===== src/rtl/redmule_mx_slot_arbiter_pkg.sv =====
// MX slot arbiter shared types.
// Stream select enum and exponent lane helpers.
package redmule_mx_slot_arbiter_pkg;

  typedef enum logic {
    MX_SEL_X = 1'b0,
    MX_SEL_W = 1'b1
  } mx_arb_sel_e;

  localparam int unsigned MX_EXP_LANE_W = 8;

  function automatic int unsigned mx_exp_rep(
    input int unsigned vec_w
  );
    return vec_w / MX_EXP_LANE_W;
  endfunction

endpackage


===== src/rtl/redmule_mx_slot_arbiter_if.sv =====
// Decoder-facing valid/ready stream.
// Carries one MX slot tagged X or W.
interface redmule_mx_slot_arbiter_if #(
  parameter int unsigned MX_DATA_W       = 256,
  parameter int unsigned MX_EXP_VECTOR_W = 32
);

  logic                       valid;
  logic                       ready;
  logic [MX_DATA_W-1:0]       data;
  logic [MX_EXP_VECTOR_W-1:0] exp;
  logic                       is_w;

  modport master (
    output valid,
    output data,
    output exp,
    output is_w,
    input  ready
  );

  modport slave (
    input  valid,
    input  data,
    input  exp,
    input  is_w,
    output ready
  );

endinterface


===== src/rtl/redmule_mx_slot_arbiter.sv =====
// Weighted round-robin X/W slot arbiter.
// Feeds one registered MX decode stage.
module redmule_mx_slot_arbiter
  import redmule_mx_slot_arbiter_pkg::*;
#(
  parameter int unsigned MX_DATA_W       = 256,
  parameter int unsigned MX_EXP_VECTOR_W = 32,
  parameter int unsigned W_PER_X         = 1
) (
  input  logic                       clk_i,
  input  logic                       rst_ni,
  input  logic                       clear_i,
  input  logic                       mx_enable_i,
  input  logic                       x_slot_valid_i,
  input  logic [MX_DATA_W-1:0]       x_slot_data_i,
  input  logic [7:0]                 x_slot_exp_i,
  input  logic                       w_slot_valid_i,
  input  logic [MX_DATA_W-1:0]       w_slot_data_i,
  input  logic [MX_EXP_VECTOR_W-1:0] w_slot_exp_i,
  output logic                       consume_x_slot_o,
  output logic                       consume_w_slot_o,
  redmule_mx_slot_arbiter_if.master  dec
);

  localparam int unsigned EXP_REP = mx_exp_rep(MX_EXP_VECTOR_W);
  localparam int unsigned CNT_W   = $clog2(W_PER_X + 1);
  localparam logic [CNT_W-1:0] CNT_LAST = CNT_W'(W_PER_X - 1);
  localparam logic [CNT_W-1:0] CNT_ONE  = CNT_W'(1);

  mx_arb_sel_e pref_q, pref_d;
  logic [CNT_W-1:0] cnt_q, cnt_d;

  logic load_en;
  logic gnt_x;
  logic gnt_w;

  logic                       out_valid_q;
  logic [MX_DATA_W-1:0]       out_data_q;
  logic [MX_EXP_VECTOR_W-1:0] out_exp_q;
  logic                       out_is_w_q;

  assign load_en = mx_enable_i & ~clear_i &
                   (~out_valid_q | dec.ready);

  // Preferred stream first, other stream as fallback.
  always_comb begin
    gnt_x = 1'b0;
    gnt_w = 1'b0;
    if (load_en) begin
      unique case (pref_q)
        MX_SEL_X: begin
          if (x_slot_valid_i)      gnt_x = 1'b1;
          else if (w_slot_valid_i) gnt_w = 1'b1;
        end
        MX_SEL_W: begin
          if (w_slot_valid_i)      gnt_w = 1'b1;
          else if (x_slot_valid_i) gnt_x = 1'b1;
        end
        default: ;
      endcase
    end
  end

  // Preference update; fallback grants leave it alone.
  always_comb begin
    pref_d = pref_q;
    cnt_d  = cnt_q;
    unique case (1'b1)
      clear_i: begin
        pref_d = MX_SEL_X;
        cnt_d  = '0;
      end
      (gnt_x && pref_q == MX_SEL_X): begin
        pref_d = MX_SEL_W;
        cnt_d  = '0;
      end
      (gnt_w && pref_q == MX_SEL_W): begin
        if (cnt_q == CNT_LAST) begin
          pref_d = MX_SEL_X;
          cnt_d  = '0;
        end else begin
          cnt_d = cnt_q + CNT_ONE;
        end
      end
      default: ;
    endcase
  end

  // Preference state register.
  always_ff @(posedge clk_i) begin
    if (!rst_ni) begin
      pref_q <= MX_SEL_X;
      cnt_q  <= '0;
    end else begin
      pref_q <= pref_d;
      cnt_q  <= cnt_d;
    end
  end

  // Output stage: load on grant, drain on ready.
  always_ff @(posedge clk_i) begin
    if (!rst_ni) begin
      out_valid_q <= 1'b0;
      out_data_q  <= '0;
      out_exp_q   <= '0;
      out_is_w_q  <= 1'b0;
    end else if (clear_i) begin
      out_valid_q <= 1'b0;
    end else if (load_en) begin
      out_valid_q <= gnt_x | gnt_w;
      if (gnt_x) begin
        out_data_q <= x_slot_data_i;
        out_exp_q  <= {EXP_REP{x_slot_exp_i}};
        out_is_w_q <= 1'b0;
      end else if (gnt_w) begin
        out_data_q <= w_slot_data_i;
        out_exp_q  <= w_slot_exp_i;
        out_is_w_q <= 1'b1;
      end
    end else if (dec.ready) begin
      out_valid_q <= 1'b0;
    end
  end

  assign consume_x_slot_o = gnt_x;
  assign consume_w_slot_o = gnt_w;

  assign dec.valid = out_valid_q;
  assign dec.data  = out_data_q;
  assign dec.exp   = out_exp_q;
  assign dec.is_w  = out_is_w_q;

endmodule


===== src/flat_wrapper.sv =====
// flat-port wrapper written by rule: the top's interface ports become plain ports
module redmule_mx_slot_arbiter_flat import redmule_mx_slot_arbiter_pkg::*;
#(
  parameter int unsigned MX_DATA_W       = 256,
  parameter int unsigned MX_EXP_VECTOR_W = 32,
  parameter int unsigned W_PER_X         = 1
)
  (clk_i, rst_ni, clear_i, mx_enable_i, x_slot_valid_i, x_slot_data_i, x_slot_exp_i, w_slot_valid_i, w_slot_data_i, w_slot_exp_i, consume_x_slot_o, consume_w_slot_o, dec_valid, dec_data, dec_exp, dec_is_w, dec_ready);
  redmule_mx_slot_arbiter_if #(.MX_DATA_W(MX_DATA_W), .MX_EXP_VECTOR_W(MX_EXP_VECTOR_W)) dec_i ();
  input  logic clk_i;
  input  logic rst_ni;
  input  logic clear_i;
  input  logic mx_enable_i;
  input  logic x_slot_valid_i;
  input  logic [MX_DATA_W-1:0] x_slot_data_i;
  input  logic [7:0] x_slot_exp_i;
  input  logic w_slot_valid_i;
  input  logic [MX_DATA_W-1:0] w_slot_data_i;
  input  logic [MX_EXP_VECTOR_W-1:0] w_slot_exp_i;
  output logic consume_x_slot_o;
  output logic consume_w_slot_o;
  output wire logic [$bits(dec_i.valid)-1:0] dec_valid;
  output wire logic [$bits(dec_i.data)-1:0] dec_data;
  output wire logic [$bits(dec_i.exp)-1:0] dec_exp;
  output wire logic [$bits(dec_i.is_w)-1:0] dec_is_w;
  input wire logic [$bits(dec_i.ready)-1:0] dec_ready;
  assign dec_valid = dec_i.valid;
  assign dec_data = dec_i.data;
  assign dec_exp = dec_i.exp;
  assign dec_is_w = dec_i.is_w;
  assign dec_i.ready = dec_ready;
  redmule_mx_slot_arbiter #(.MX_DATA_W(MX_DATA_W), .MX_EXP_VECTOR_W(MX_EXP_VECTOR_W), .W_PER_X(W_PER_X)) u_core (.clk_i(clk_i), .rst_ni(rst_ni), .clear_i(clear_i), .mx_enable_i(mx_enable_i), .x_slot_valid_i(x_slot_valid_i), .x_slot_data_i(x_slot_data_i), .x_slot_exp_i(x_slot_exp_i), .w_slot_valid_i(w_slot_valid_i), .w_slot_data_i(w_slot_data_i), .w_slot_exp_i(w_slot_exp_i), .consume_x_slot_o(consume_x_slot_o), .consume_w_slot_o(consume_w_slot_o), .dec(dec_i));
endmodule

===== config.mk =====
export PLATFORM = ihp-sg13g2
export DESIGN_NAME = redmule_mx_slot_arbiter_flat
export DESIGN_NICKNAME = d
export VERILOG_FILES = /design/src/rtl/redmule_mx_slot_arbiter_pkg.sv /design/src/rtl/redmule_mx_slot_arbiter_if.sv /design/src/rtl/redmule_mx_slot_arbiter.sv /design/src/flat_wrapper.sv
export SDC_FILE = /design/constraint.sdc
export NUM_CORES = 1
export LEC_CHECK = 0
export BUFFER_PORTS_ARGS = -buffer_cell sg13g2_buf_4
export CORE_AREA = 17 17 272 275
export CTS_CLUSTER_DIAMETER = 80
export DETAILED_ROUTE_END_ITERATION = 8
export DIE_AREA = 0 0 289 292
export MAX_ROUTING_LAYER = Metal4
export PLACE_DENSITY_LB_ADDON = 0.05
export SLEW_MARGIN = 10
export SYNTH_ARGS = -nofsm -noshare
export SYNTH_HDL_FRONTEND = slang
export SYNTH_SLANG_ARGS = --single-unit
export TNS_END_PERCENT = 20

===== constraint.sdc =====
create_clock -name clk_i -period 2 [get_ports clk_i]
set_input_delay 0.4 -clock clk_i [delete_from_list [all_inputs] [get_ports clk_i]]
set_output_delay 0.4 -clock clk_i [all_outputs]
set_load 0.03 [all_outputs]

## After elaboration in Yosys (flattened, before gate mapping)

Cells that the tools add are included.

- Output and inout bits: 292
- Word-level logic and storage cells: 46
- Register bits: 292
- Bits of input ports: 559

- Reduce and logical (&&, ||, !) cells: 10
- Bitwise gates (word level): 8
- Equality and inequality tests: 1
- Muxes and demuxes: 20
- $add $sub $neg: 1

Operators with widths:

| cell | number |
|---|---|
| 256-bit 2-to-1 mux | 2 |
| 32-bit 2-to-1 mux | 2 |
| 1-bit 2-to-1 mux | 12 |
| 1-bit case mux with 2 select lines | 3 |
| 2-bit nonzero test | 3 |
| 1-bit inverter | 4 |
| 2-bit OR reduction | 2 |
| 1-bit case mux with 3 select lines | 1 |
| 3-bit AND reduction | 1 |
| 3-bit nonzero test | 1 |
| 1-bit AND | 2 |
| 1-bit logical AND | 2 |
| 2-bit inequality test (second input constant) | 1 |
| 1-bit OR | 2 |
| 2-bit AND reduction | 1 |
| 1-bit adder (second input constant) | 1 |

## Logic depth before layout (Yosys ltp)

Gate-level depths: netlist of the first run.

- Depth after elaboration: 7
- Mapped depth: 8
- Gate-level depth less buffers: 5

## Worst setup path before layout of the first run

OpenSTA, ideal clock, no wires.

- Path kind: input-to-output
- Start: input mx_enable_i
- End: output consume_x_slot_o
- Path slack: 0.607 ns
- Required time: 1.600 ns
- Arrival: 0.993 ns
- Path buffers: 3
- Stages on the path: 6
- Path through: nor2b_2 -> nand4_1 -> buf_4 -> inv_8 -> buf_16 -> buf_8

- Cells in the longest elaborated chain, start to end: 3

RTL lines:

| item | RTL line | RTL |
|---|---|---|
| from (decl) | flat_wrapper.sv:13 | `input logic mx_enable_i;` |
| 1-bit AND (2 in a row) | redmule_mx_slot_arbiter.sv:42 | `assign load_en = mx_enable_i & ~clear_i &` |
| 1-bit 2-to-1 mux | redmule_mx_slot_arbiter.sv:49 | `if (load_en) begin` |
| to (decl) | flat_wrapper.sv:20 | `output logic consume_x_slot_o;` |

No other way between the ends.

## Final worst setup path of the first run

Same ends and word-level chain as after synthesis.

==> qor.txt, run 1 <==
Synth top area cells -> dfrbpq_1, a21oi_1, a21oi_2, o21ai_1, nand2_1
Peak supply drop -> 16.2 mV
Final nets -> 3463
F_max -> 0.594 GHz
Worst reg2reg setup slack -> 480 ps
Crit path time final -> 1680 ps
Number of well taps -> 0
H-tree levels -> 3
Setup crit start kind -> input pin
# DRC -> 0
Hold_ws -> 252 ps
Die width -> 289 um
Simple-Gate Fraction of Synth Area -> 7.98%
Pre-antenna DRT Iters -> 5
Sink Count -> 291
Post-route cell area -> 0.0440 mm2
Setup TNS -> 0 ps
Synth top area share -> 50.9%
Depth of the most critical reg-to-reg path -> 8
# hold bufs at CTS -> 0
Worst setup path category -> in2out
CP max FO -> 8
Worst slew pin tran -> 342 ps
Area of the multi-input gates -> 0.0110 mm2
Pleak -> 1690 nW
Initial drt markers -> 1026
Max Cap Viol -> 0
Final hold vios -> 0
Worst-path cell chain -> buf_4, nor2b_2, nand4_1, inv_8, buf_8, buf_4
Port Buffer Count -> 850
Maximum buffer depth of the clock tree -> 3
Tightest Hold Check Type -> in2reg
DRT antenna net count -> 0
Post-synth top area cell -> dfrbpq_1
HPWL Detailed -> 85.0 mm
Seq/Total Area, Yosys -> 50.9%
Highest-count cells in the layout ignoring fill and taps -> buf_4, a21oi_1, dfrbpq_1, tiehi, nand2_1
Count of cell types in the netlist -> 24
RD Place Congestion -> 0.826
Row count -> 67
Fillers -> 3088
Hold_sp -> w_slot_data_i[116]
Hold path endpoint -> u_core.dec.data[116]
Yosys warns -> 1
Cell count of the worst hold path -> 3
Synth Register Bits -> 291
Post-synthesis area per instance -> 17.5 um2
Clock slew seen by the registers of the worst setup and hold paths -> 30 ps
Tcrit/Tclk final -> 84.2%
Area delta synth->final -> 57.2%
Critical Path Sink Type -> output port
Worst Path Arrival -> 1280 ps
Global Route Usage Sum -> 20.6%
Post-CTS Setup Inserts -> 0
Clk_skew -> 6.63 ps
Mux cell area share after synthesis -> 0%
Crit-path max cell delay -> 340 ps
Max-slew violations -> 0
First-pass GRT wire length -> 140 mm
Total gr overflow -> 0
Final setup violation count -> 0
Core box area -> 0.0644 mm2
CP most frequent cell -> buf_4
Clk Latency, worst-skew pair -> 310 ps
Routed length per placed instance -> 33.9 um
Layout cell share with drive strength beyond 1 -> 39.6%
Vias in the first global route -> 17205
Post-DP Area -> 0.0420 mm2
RSZ-0062 raised after global routing -> false
Boundary Pins -> 851
CTS tree -> built
Reg2reg start -> u_core.dec.valid
Via-per-instance ratio -> 5.58
# diodes -> 0
Leading cell type in the layout, fill and taps excluded -> buf_4
Resized Gates After CTS -> 0
Antenna violations before repair -> 0
Die height -> 292 um
Total Wirelength -> 98.6 mm
Largest family of logic cells by synthesized area -> compound AO/OA/AOI/OAI gates
XOR/XNOR Fraction of Synth Area -> 0%
WP data required -> 1600 ps
Largest net degree at the start of global routing -> 9
DIE AREA -> 0.0844 mm2
Clock root cell -> buf_8
Mapped cell area -> 0.0280 mm2
Initial cell density of the core -> 43.5%
Metal3 wire length -> 47.4 mm
Slew HR -> 86.4%
Vias post-DR -> 16225
Reg area -> 0.0143 mm2
Metal2 wire length -> 47.8 mm
Worst path slowest cell -> nand4_1
Status -> finished, final reports clean
Post-synthesis compound-gate area fraction -> 31.4%
Reg-to-reg endpoint -> u_core.dec.data[213]
Max-fanout violation count -> 0
Power Dens Cells -> 361 mW/mm2
Metal4 wire length -> 3.47 mm
Total CTS buffers -> 46
Post-Syn Instances -> 1598
worst max-delay path, delay by kind of cell:
kind                   cells  cell delay, ps
buffers and inverters      4             410
and+or+nand+nor            2             480
registers in the layout, indices dropped and copies added, names as in the netlist:
name              count
u_core.pref_q         1
u_core.dec.is_w       1
u_core.dec.exp       32
u_core.dec.valid      1
u_core.dec.data     256
final cells by class:
class	count	area share (%)
clock buffers	49	4.60
clock inverters	4	0.0536
inverters	3	0.0659
multi-input cells	1146	25.1
flip-flops and latches	291	32.4
tie cells	291	4.80
repair buffers	1125	33.1
routing by layer:
layer	vias to the layer above	GRT usage (%)	share of wire, %
Metal5	-	-	0
Metal4	0	0.590	3.5
Metal3	399	25.5	48
Metal2	7672	34.4	48
Metal1	8154	-	-
stage by stage:
stage | std cells | worst slack (ps) | total power, W | util, %
5_1_grt | 2909 | 231 | 0.0163 | 68.3
3_5_place_dp | 2856 | 118 | 0.0109 | 65.2
3_3_place_gp | 2855 | 137 | 0.0109 | 65.2
6_report | 2909 | 316 | 0.0159 | 68.3
2_1_floorplan | 1888 | 607 | 0.00959 | -
4_1_cts | 2909 | 290 | 0.0159 | 68.3
synthesized netlist by cell type:
library cell,count
nand4_1,1
a21oi_2,211
nand2b_2,1
nand2b_1,1
nor2b_1,2
buf_1,31
buf_2,35
o21ai_1,288
buf_16,22
inv_1,2
buf_8,16
nand3_1,2
or2_1,2
nand2_1,290
a22oi_1,1
and2_1,1
buf_4,53
nor2_1,1
a21oi_1,343
dfrbpq_1,291
inv_8,1
tiehi,1
and3_1,1
nor2b_2,1
power breakdown:
| part | switching (W) | internal [W] |
|---|---|---|
| Combinational | 0.00125 | 0.00113 |
| Sequential | 0.000148 | 0.00833 |
| Clock | 0.00179 | 0.00323 |
| Total | 0.00319 | 0.0127 |
worst max-delay path by stage:
stage	startpoint	endpoint	slack, ps
after floorplan	mx_enable_i	consume_x_slot_o	610
after global placement	mx_enable_i	u_core.dec.data[206]	140
after detailed placement	mx_enable_i	u_core.dec.data[209]	120
after CTS	mx_enable_i	consume_x_slot_o	290
after global routing	u_core.dec.valid	consume_x_slot_o	230
final	mx_enable_i	consume_x_slot_o	320
kinds of logic after synthesis:
family | after synthesis
other cells | 1
flops | 291
compound gates | 843
buf+inv | 160
simple gates | 303
No activity file was read; power rests on OpenSTA's default activity.
==> run 2, diff against run 1 <==
--- a/config.mk
+++ b/config.mk
@@ -6,10 +6,10 @@
 export NUM_CORES = 1
 export LEC_CHECK = 0
 export BUFFER_PORTS_ARGS = -buffer_cell sg13g2_buf_4
-export CORE_AREA = 17 17 272 275
+export CORE_AREA = 17 17 275 278
 export CTS_CLUSTER_DIAMETER = 80
 export DETAILED_ROUTE_END_ITERATION = 8
-export DIE_AREA = 0 0 289 292
+export DIE_AREA = 0 0 292 295
 export MAX_ROUTING_LAYER = Metal4
 export PLACE_DENSITY_LB_ADDON = 0.05
 export SLEW_MARGIN = 10
==> constraint.sdc (replaced) <==
create_clock -name clk_i -period 1.75 [get_ports clk_i]
set_input_delay 0.35 -clock clk_i [delete_from_list [all_inputs] [get_ports clk_i]]
set_output_delay 0.35 -clock clk_i [all_outputs]
set_load 0.03 [all_outputs]
==> qor.txt, run 2 (synthesis gave the netlist of run 1 again) <==
Status -> finished, final reports clean
CTS tree -> built
Max FFs per register -> 256
Core box area -> 0.0661 mm2
Post-CTS Setup Inserts -> 0
Largest net degree at the start of global routing -> 9
CP max FO -> 8
Vias in the first global route -> 17060
Routed length per placed instance -> 34.0 um
Total CTS buffers -> 46
Sink Count -> 291
Metal3 wire length -> 47.5 mm
Final nets -> 3465
Post-route cell area -> 0.0444 mm2
Worst path slowest cell -> nand4_1
Layout cell share with drive strength beyond 1 -> 41.1%
F_max -> 0.638 GHz
Die height -> 295 um
HPWL Detailed -> 85.0 mm
Slew HR -> 89.4%
Row count -> 68
Worst reg2reg setup slack -> 220 ps
Clk_skew -> 5.12 ps
Highest-count cells in the layout ignoring fill and taps -> buf_4, a21oi_1, dfrbpq_1, tiehi, nand2_1
Global Route Usage Sum -> 19.9%
Max Cap Viol -> 0
Worst Path Arrival -> 1220 ps
RSZ-0062 raised after global routing -> false
Hold_sp -> w_slot_data_i[39]
Initial drt markers -> 918
Area delta synth->final -> 58.5%
Critical Path Sink Type -> output port
Worst slew pin tran -> 266 ps
Max-fanout violation count -> 0
Port Buffer Count -> 850
Antenna violations before repair -> 0
Depth of the most critical reg-to-reg path -> 9
Max-slew violations -> 0
Worst-path cell chain -> buf_4, nor2b_2, nand4_1, buf_2, inv_8, buf_2, buf_4
Worst setup path category -> in2out
Maximum buffer depth of the clock tree -> 3
# hold bufs at CTS -> 0
Crit-path max cell delay -> 190 ps
First-pass GRT wire length -> 138 mm
Clk Latency, worst-skew pair -> 310 ps
Vias post-DR -> 16168
Cell count of the worst hold path -> 3
Setup crit start kind -> input pin
Pleak -> 1770 nW
Clock root cell -> buf_8
DRT antenna net count -> 0
WP data required -> 1400 ps
Leading cell type in the layout, fill and taps excluded -> buf_4
Fillers -> 3273
DIE AREA -> 0.0861 mm2
Clock slew seen by the registers of the worst setup and hold paths -> 30 ps
Worst Path Buf+Inv -> 5
Crit path time final -> 1570 ps
Number of well taps -> 0
Final hold vios -> 0
Total gr overflow -> 0
Via-per-instance ratio -> 5.55
Crit-path leading delay family -> buffers and inverters
Reg-to-reg endpoint -> u_core.dec.data[199]
Pre-antenna DRT Iters -> 5
Die width -> 292 um
H-tree levels -> 3
Post-DP Area -> 0.0423 mm2
# diodes -> 0
Setup TNS -> 0 ps
CP Depth -> 7
Reg2reg start -> u_core.dec.valid
Hold path endpoint -> u_core.dec.data[39]
# DRC -> 0
Metal2 wire length -> 48.3 mm
Total Wirelength -> 98.9 mm
Power Dens Cells -> 410 mW/mm2
Tcrit/Tclk final -> 89.6%
Initial cell density of the core -> 42.4%
Boundary Pins -> 851
Tightest Hold Check Type -> in2reg
Final setup violation count -> 0
Tot Pwr -> 0.0182 W
Metal4 wire length -> 3.10 mm
Peak supply drop -> 11.8 mV
Resized Gates After CTS -> 0
RD Place Congestion -> 0.804
==> run 2: cell count changes in the layout (fill, tap and decap cells not counted), sizes merged <==
cell and change:
buf +2
==> run 2: tightest hold or removal path: stages <==
cell	delay [ps]
buf_4	60
nand2_1	30
a21oi_1	40
==> run 2: cell type report <==
class	count	area [um2]	share of cell area, %
inverter	3	29.0	0.0654
tie	291	2110	4.76
clock buffer	49	2030	4.56
clock inverter	4	23.6	0.0531
timing repair buffer	1127	14900	33.6
multi-input combinational	1146	11000	24.9
sequential	291	14300	32.1
==> run 2: power by group <==
group | internal, W | switching [W]
logic | 0.00133 | 0.00143
registers | 0.00952 | 0.000168
clock network | 0.00370 | 0.00207
==> run 2: per-stage QoR <==
step	hold WS, ps	util (%)	cells	setup slack [ps]
after global routing	159	67.1	2911	42.5
final	201	67.1	2911	182
after CTS	163	67.1	2911	136
after detailed placement	321	64.0	2858	-136
after floorplan	356	-	1888	457
after global placement	321	64.0	2857	77.4
==> run 2: worst max-delay path by stage <==
| stage | slack [ps] | to | start |
|---|---|---|---|
| 2_1_floorplan | 460 | consume_x_slot_o | mx_enable_i |
| 3_3_place_gp | 80 | u_core.dec.data[100] | mx_enable_i |
| 3_5_place_dp | -140 | u_core.dec.data[155] | mx_enable_i |
| 4_1_cts | 140 | consume_x_slot_o | u_core.dec.valid |
| 5_1_grt | 40 | consume_x_slot_o | u_core.dec.valid |
| 6_report | 180 | consume_x_slot_o | mx_enable_i |
==> run 2: layer usage <==
| metal | track usage [%] | vias up | share of wire, % |
|---|---|---|---|
| Metal5 | - | - | 0 |
| Metal4 | 0.582 | 0 | 3.1 |
| Metal3 | 24.8 | 326 | 48 |
| Metal2 | 32.9 | 7676 | 49 |
| Metal1 | - | 8166 | - |
==> run 3, diff against run 2 <==
--- a/config.mk
+++ b/config.mk
@@ -6,12 +6,14 @@
 export NUM_CORES = 1
 export LEC_CHECK = 0
 export BUFFER_PORTS_ARGS = -buffer_cell sg13g2_buf_4
+export CAP_MARGIN = 10
 export CORE_AREA = 17 17 275 278
 export CTS_CLUSTER_DIAMETER = 80
 export DETAILED_ROUTE_END_ITERATION = 8
 export DIE_AREA = 0 0 292 295
 export MAX_ROUTING_LAYER = Metal4
 export PLACE_DENSITY_LB_ADDON = 0.05
+export REMOVE_ABC_BUFFERS = 1
 export SLEW_MARGIN = 10
 export SYNTH_ARGS = -nofsm -noshare
 export SYNTH_HDL_FRONTEND = slang
==> qor.txt, run 3 (synthesis gave the netlist of run 1 again) <==
Worst reg2reg setup slack -> 290 ps
DIE AREA -> 0.0861 mm2
Max-fanout violation count -> 0
Highest-count cells in the layout ignoring fill and taps -> buf_4, a21oi_1, dfrbpq_1, tiehi, nand2_1
Setup TNS -> 0 ps
Pleak -> 1770 nW
Die height -> 295 um
Tightest Hold Check Type -> in2reg
Sink Count -> 291
Post-CTS Setup Inserts -> 0
# DRC -> 0
Via-per-instance ratio -> 5.53
DP Worst Slack -> 40.3 ps
CP most frequent cell -> buf_4
Status -> finished, final reports clean
Area of the multi-input gates -> 0.0110 mm2
Clock root cell -> buf_8
Global Route Usage Sum -> 19.9%
# hold bufs at CTS -> 0
Clk Latency, worst-skew pair -> 320 ps
Crit path time final -> 1570 ps
Pre-antenna DRT Iters -> 5
Resized Gates After CTS -> 0
Initial cell density of the core -> 42.4%
RSZ-0062 raised after global routing -> false
Antenna violations before repair -> 0
Total gr overflow -> 0
Reg area -> 0.0143 mm2
Clk_skew -> 4.71 ps
Worst path slowest cell -> dfrbpq_1
Critical Path Sink Type -> output port
Crit-path max cell delay -> 200 ps
Worst-path cell chain -> nand2b_2, nand4_1, buf_4, inv_8, buf_8, buf_4
First-pass GRT wire length -> 138 mm
Port Buffer Count -> 850
Routed length per placed instance -> 33.9 um
Initial drt markers -> 1158
Total Wirelength -> 98.9 mm
Vias in the first global route -> 17083
Worst slew pin tran -> 264 ps
Slew HR -> 89.5%
DRT antenna net count -> 0
Final setup violation count -> 0
Row count -> 68
Post-route cell area -> 0.0444 mm2
Worst setup path category -> reg2out
Final hold vios -> 0
Maximum buffer depth of the clock tree -> 3
Number of well taps -> 0
Dpl cells -> 2860
PnR worst setup slack -> 179 ps
H-tree levels -> 3
Max Cap Viol -> 0
F_max -> 0.637 GHz
# diodes -> 0
Power Dens Cells -> 412 mW/mm2
Tcrit/Tclk final -> 89.8%
Setup crit start kind -> flop
Final core utilization -> 67.2%
Crit-path leading delay family -> buffers and inverters
Area delta synth->final -> 58.6%
CP max FO -> 8
Largest net degree at the start of global routing -> 9
Max FFs per register -> 256
Clock slew seen by the registers of the worst setup and hold paths -> 30 ps
Boundary Pins -> 851
Total CTS buffers -> 47
Post-DP Area -> 0.0423 mm2
Final nets -> 3468
Leading cell type in the layout, fill and taps excluded -> buf_4
RD Place Congestion -> 0.815
Layout cell share with drive strength beyond 1 -> 40.7%
WP data required -> 1400 ps
CTS tree -> built
Worst Path Arrival -> 1220 ps
Die width -> 292 um
Worst Path Buf+Inv -> 4
Max-slew violations -> 0
Vias post-DR -> 16100
Fillers -> 3242
Final non-filler cell total -> 2914
Core box area -> 0.0661 mm2
HPWL Detailed -> 85.3 mm
Peak supply drop -> 10.1 mV
## run 3: cell types whose count changed in the layout (fill, tap and decap cells not counted)
cell	previous run	this run
buf_1	195	207
buf_8	31	32
buf_4	862	863
inv_4	0	1
buf_2	47	36
inv_2	1	0
## run 3: power by group
group	total, W	internal (W)	switching (W)
Sequential	0.00969	0.00952	0.000166
Combinational	0.00276	0.00132	0.00143
Clock	0.00587	0.00378	0.00209
Total	0.0183	0.0146	0.00369
## run 3: layout make-up
type	instances	share of cell area (%)
sequential	291	32.1
inverter	3	0.0653
timing repair buffer	1129	33.5
clock buffer	50	4.66
clock inverter	4	0.0613
tie	291	4.75
multi-input combinational	1146	24.8
## run 3: through the flow
step | total power (W) | hold WS (ps)
after floorplan | 0.0117 | 356
after global placement | 0.0125 | 294
after detailed placement | 0.0125 | 305
after CTS | 0.0183 | 161
after global routing | 0.0188 | 154
final | 0.0183 | 200
## run 3: metal layers
metal	share of wire (%)	track usage [%]	routed length [um]
Metal5	0	-	0
Metal2	49	33.8	48700
Metal4	4.5	0.943	4420
Metal3	46	24.0	45700
## run 3: tightest hold or removal path, delay by kind of cell
family / cells / cell delay, ps
compound gates: 1 / 50
buf+inv: 1 / 60
simple gates: 1 / 30
## run 3: path summary, 6_finish.rpt
| kind | from | to | cells past startpoint |
|---|---|---|---|
| max | u_core.dec.valid | consume_x_slot_o | 6 |
| min | w_slot_data_i[102] | u_core.dec.data[102] | 3 |
| max reg2reg | u_core.dec.valid | u_core.dec.data[247] | 8 |
| min reg2reg | u_core.dec.is_w | u_core.dec.is_w | 2 |
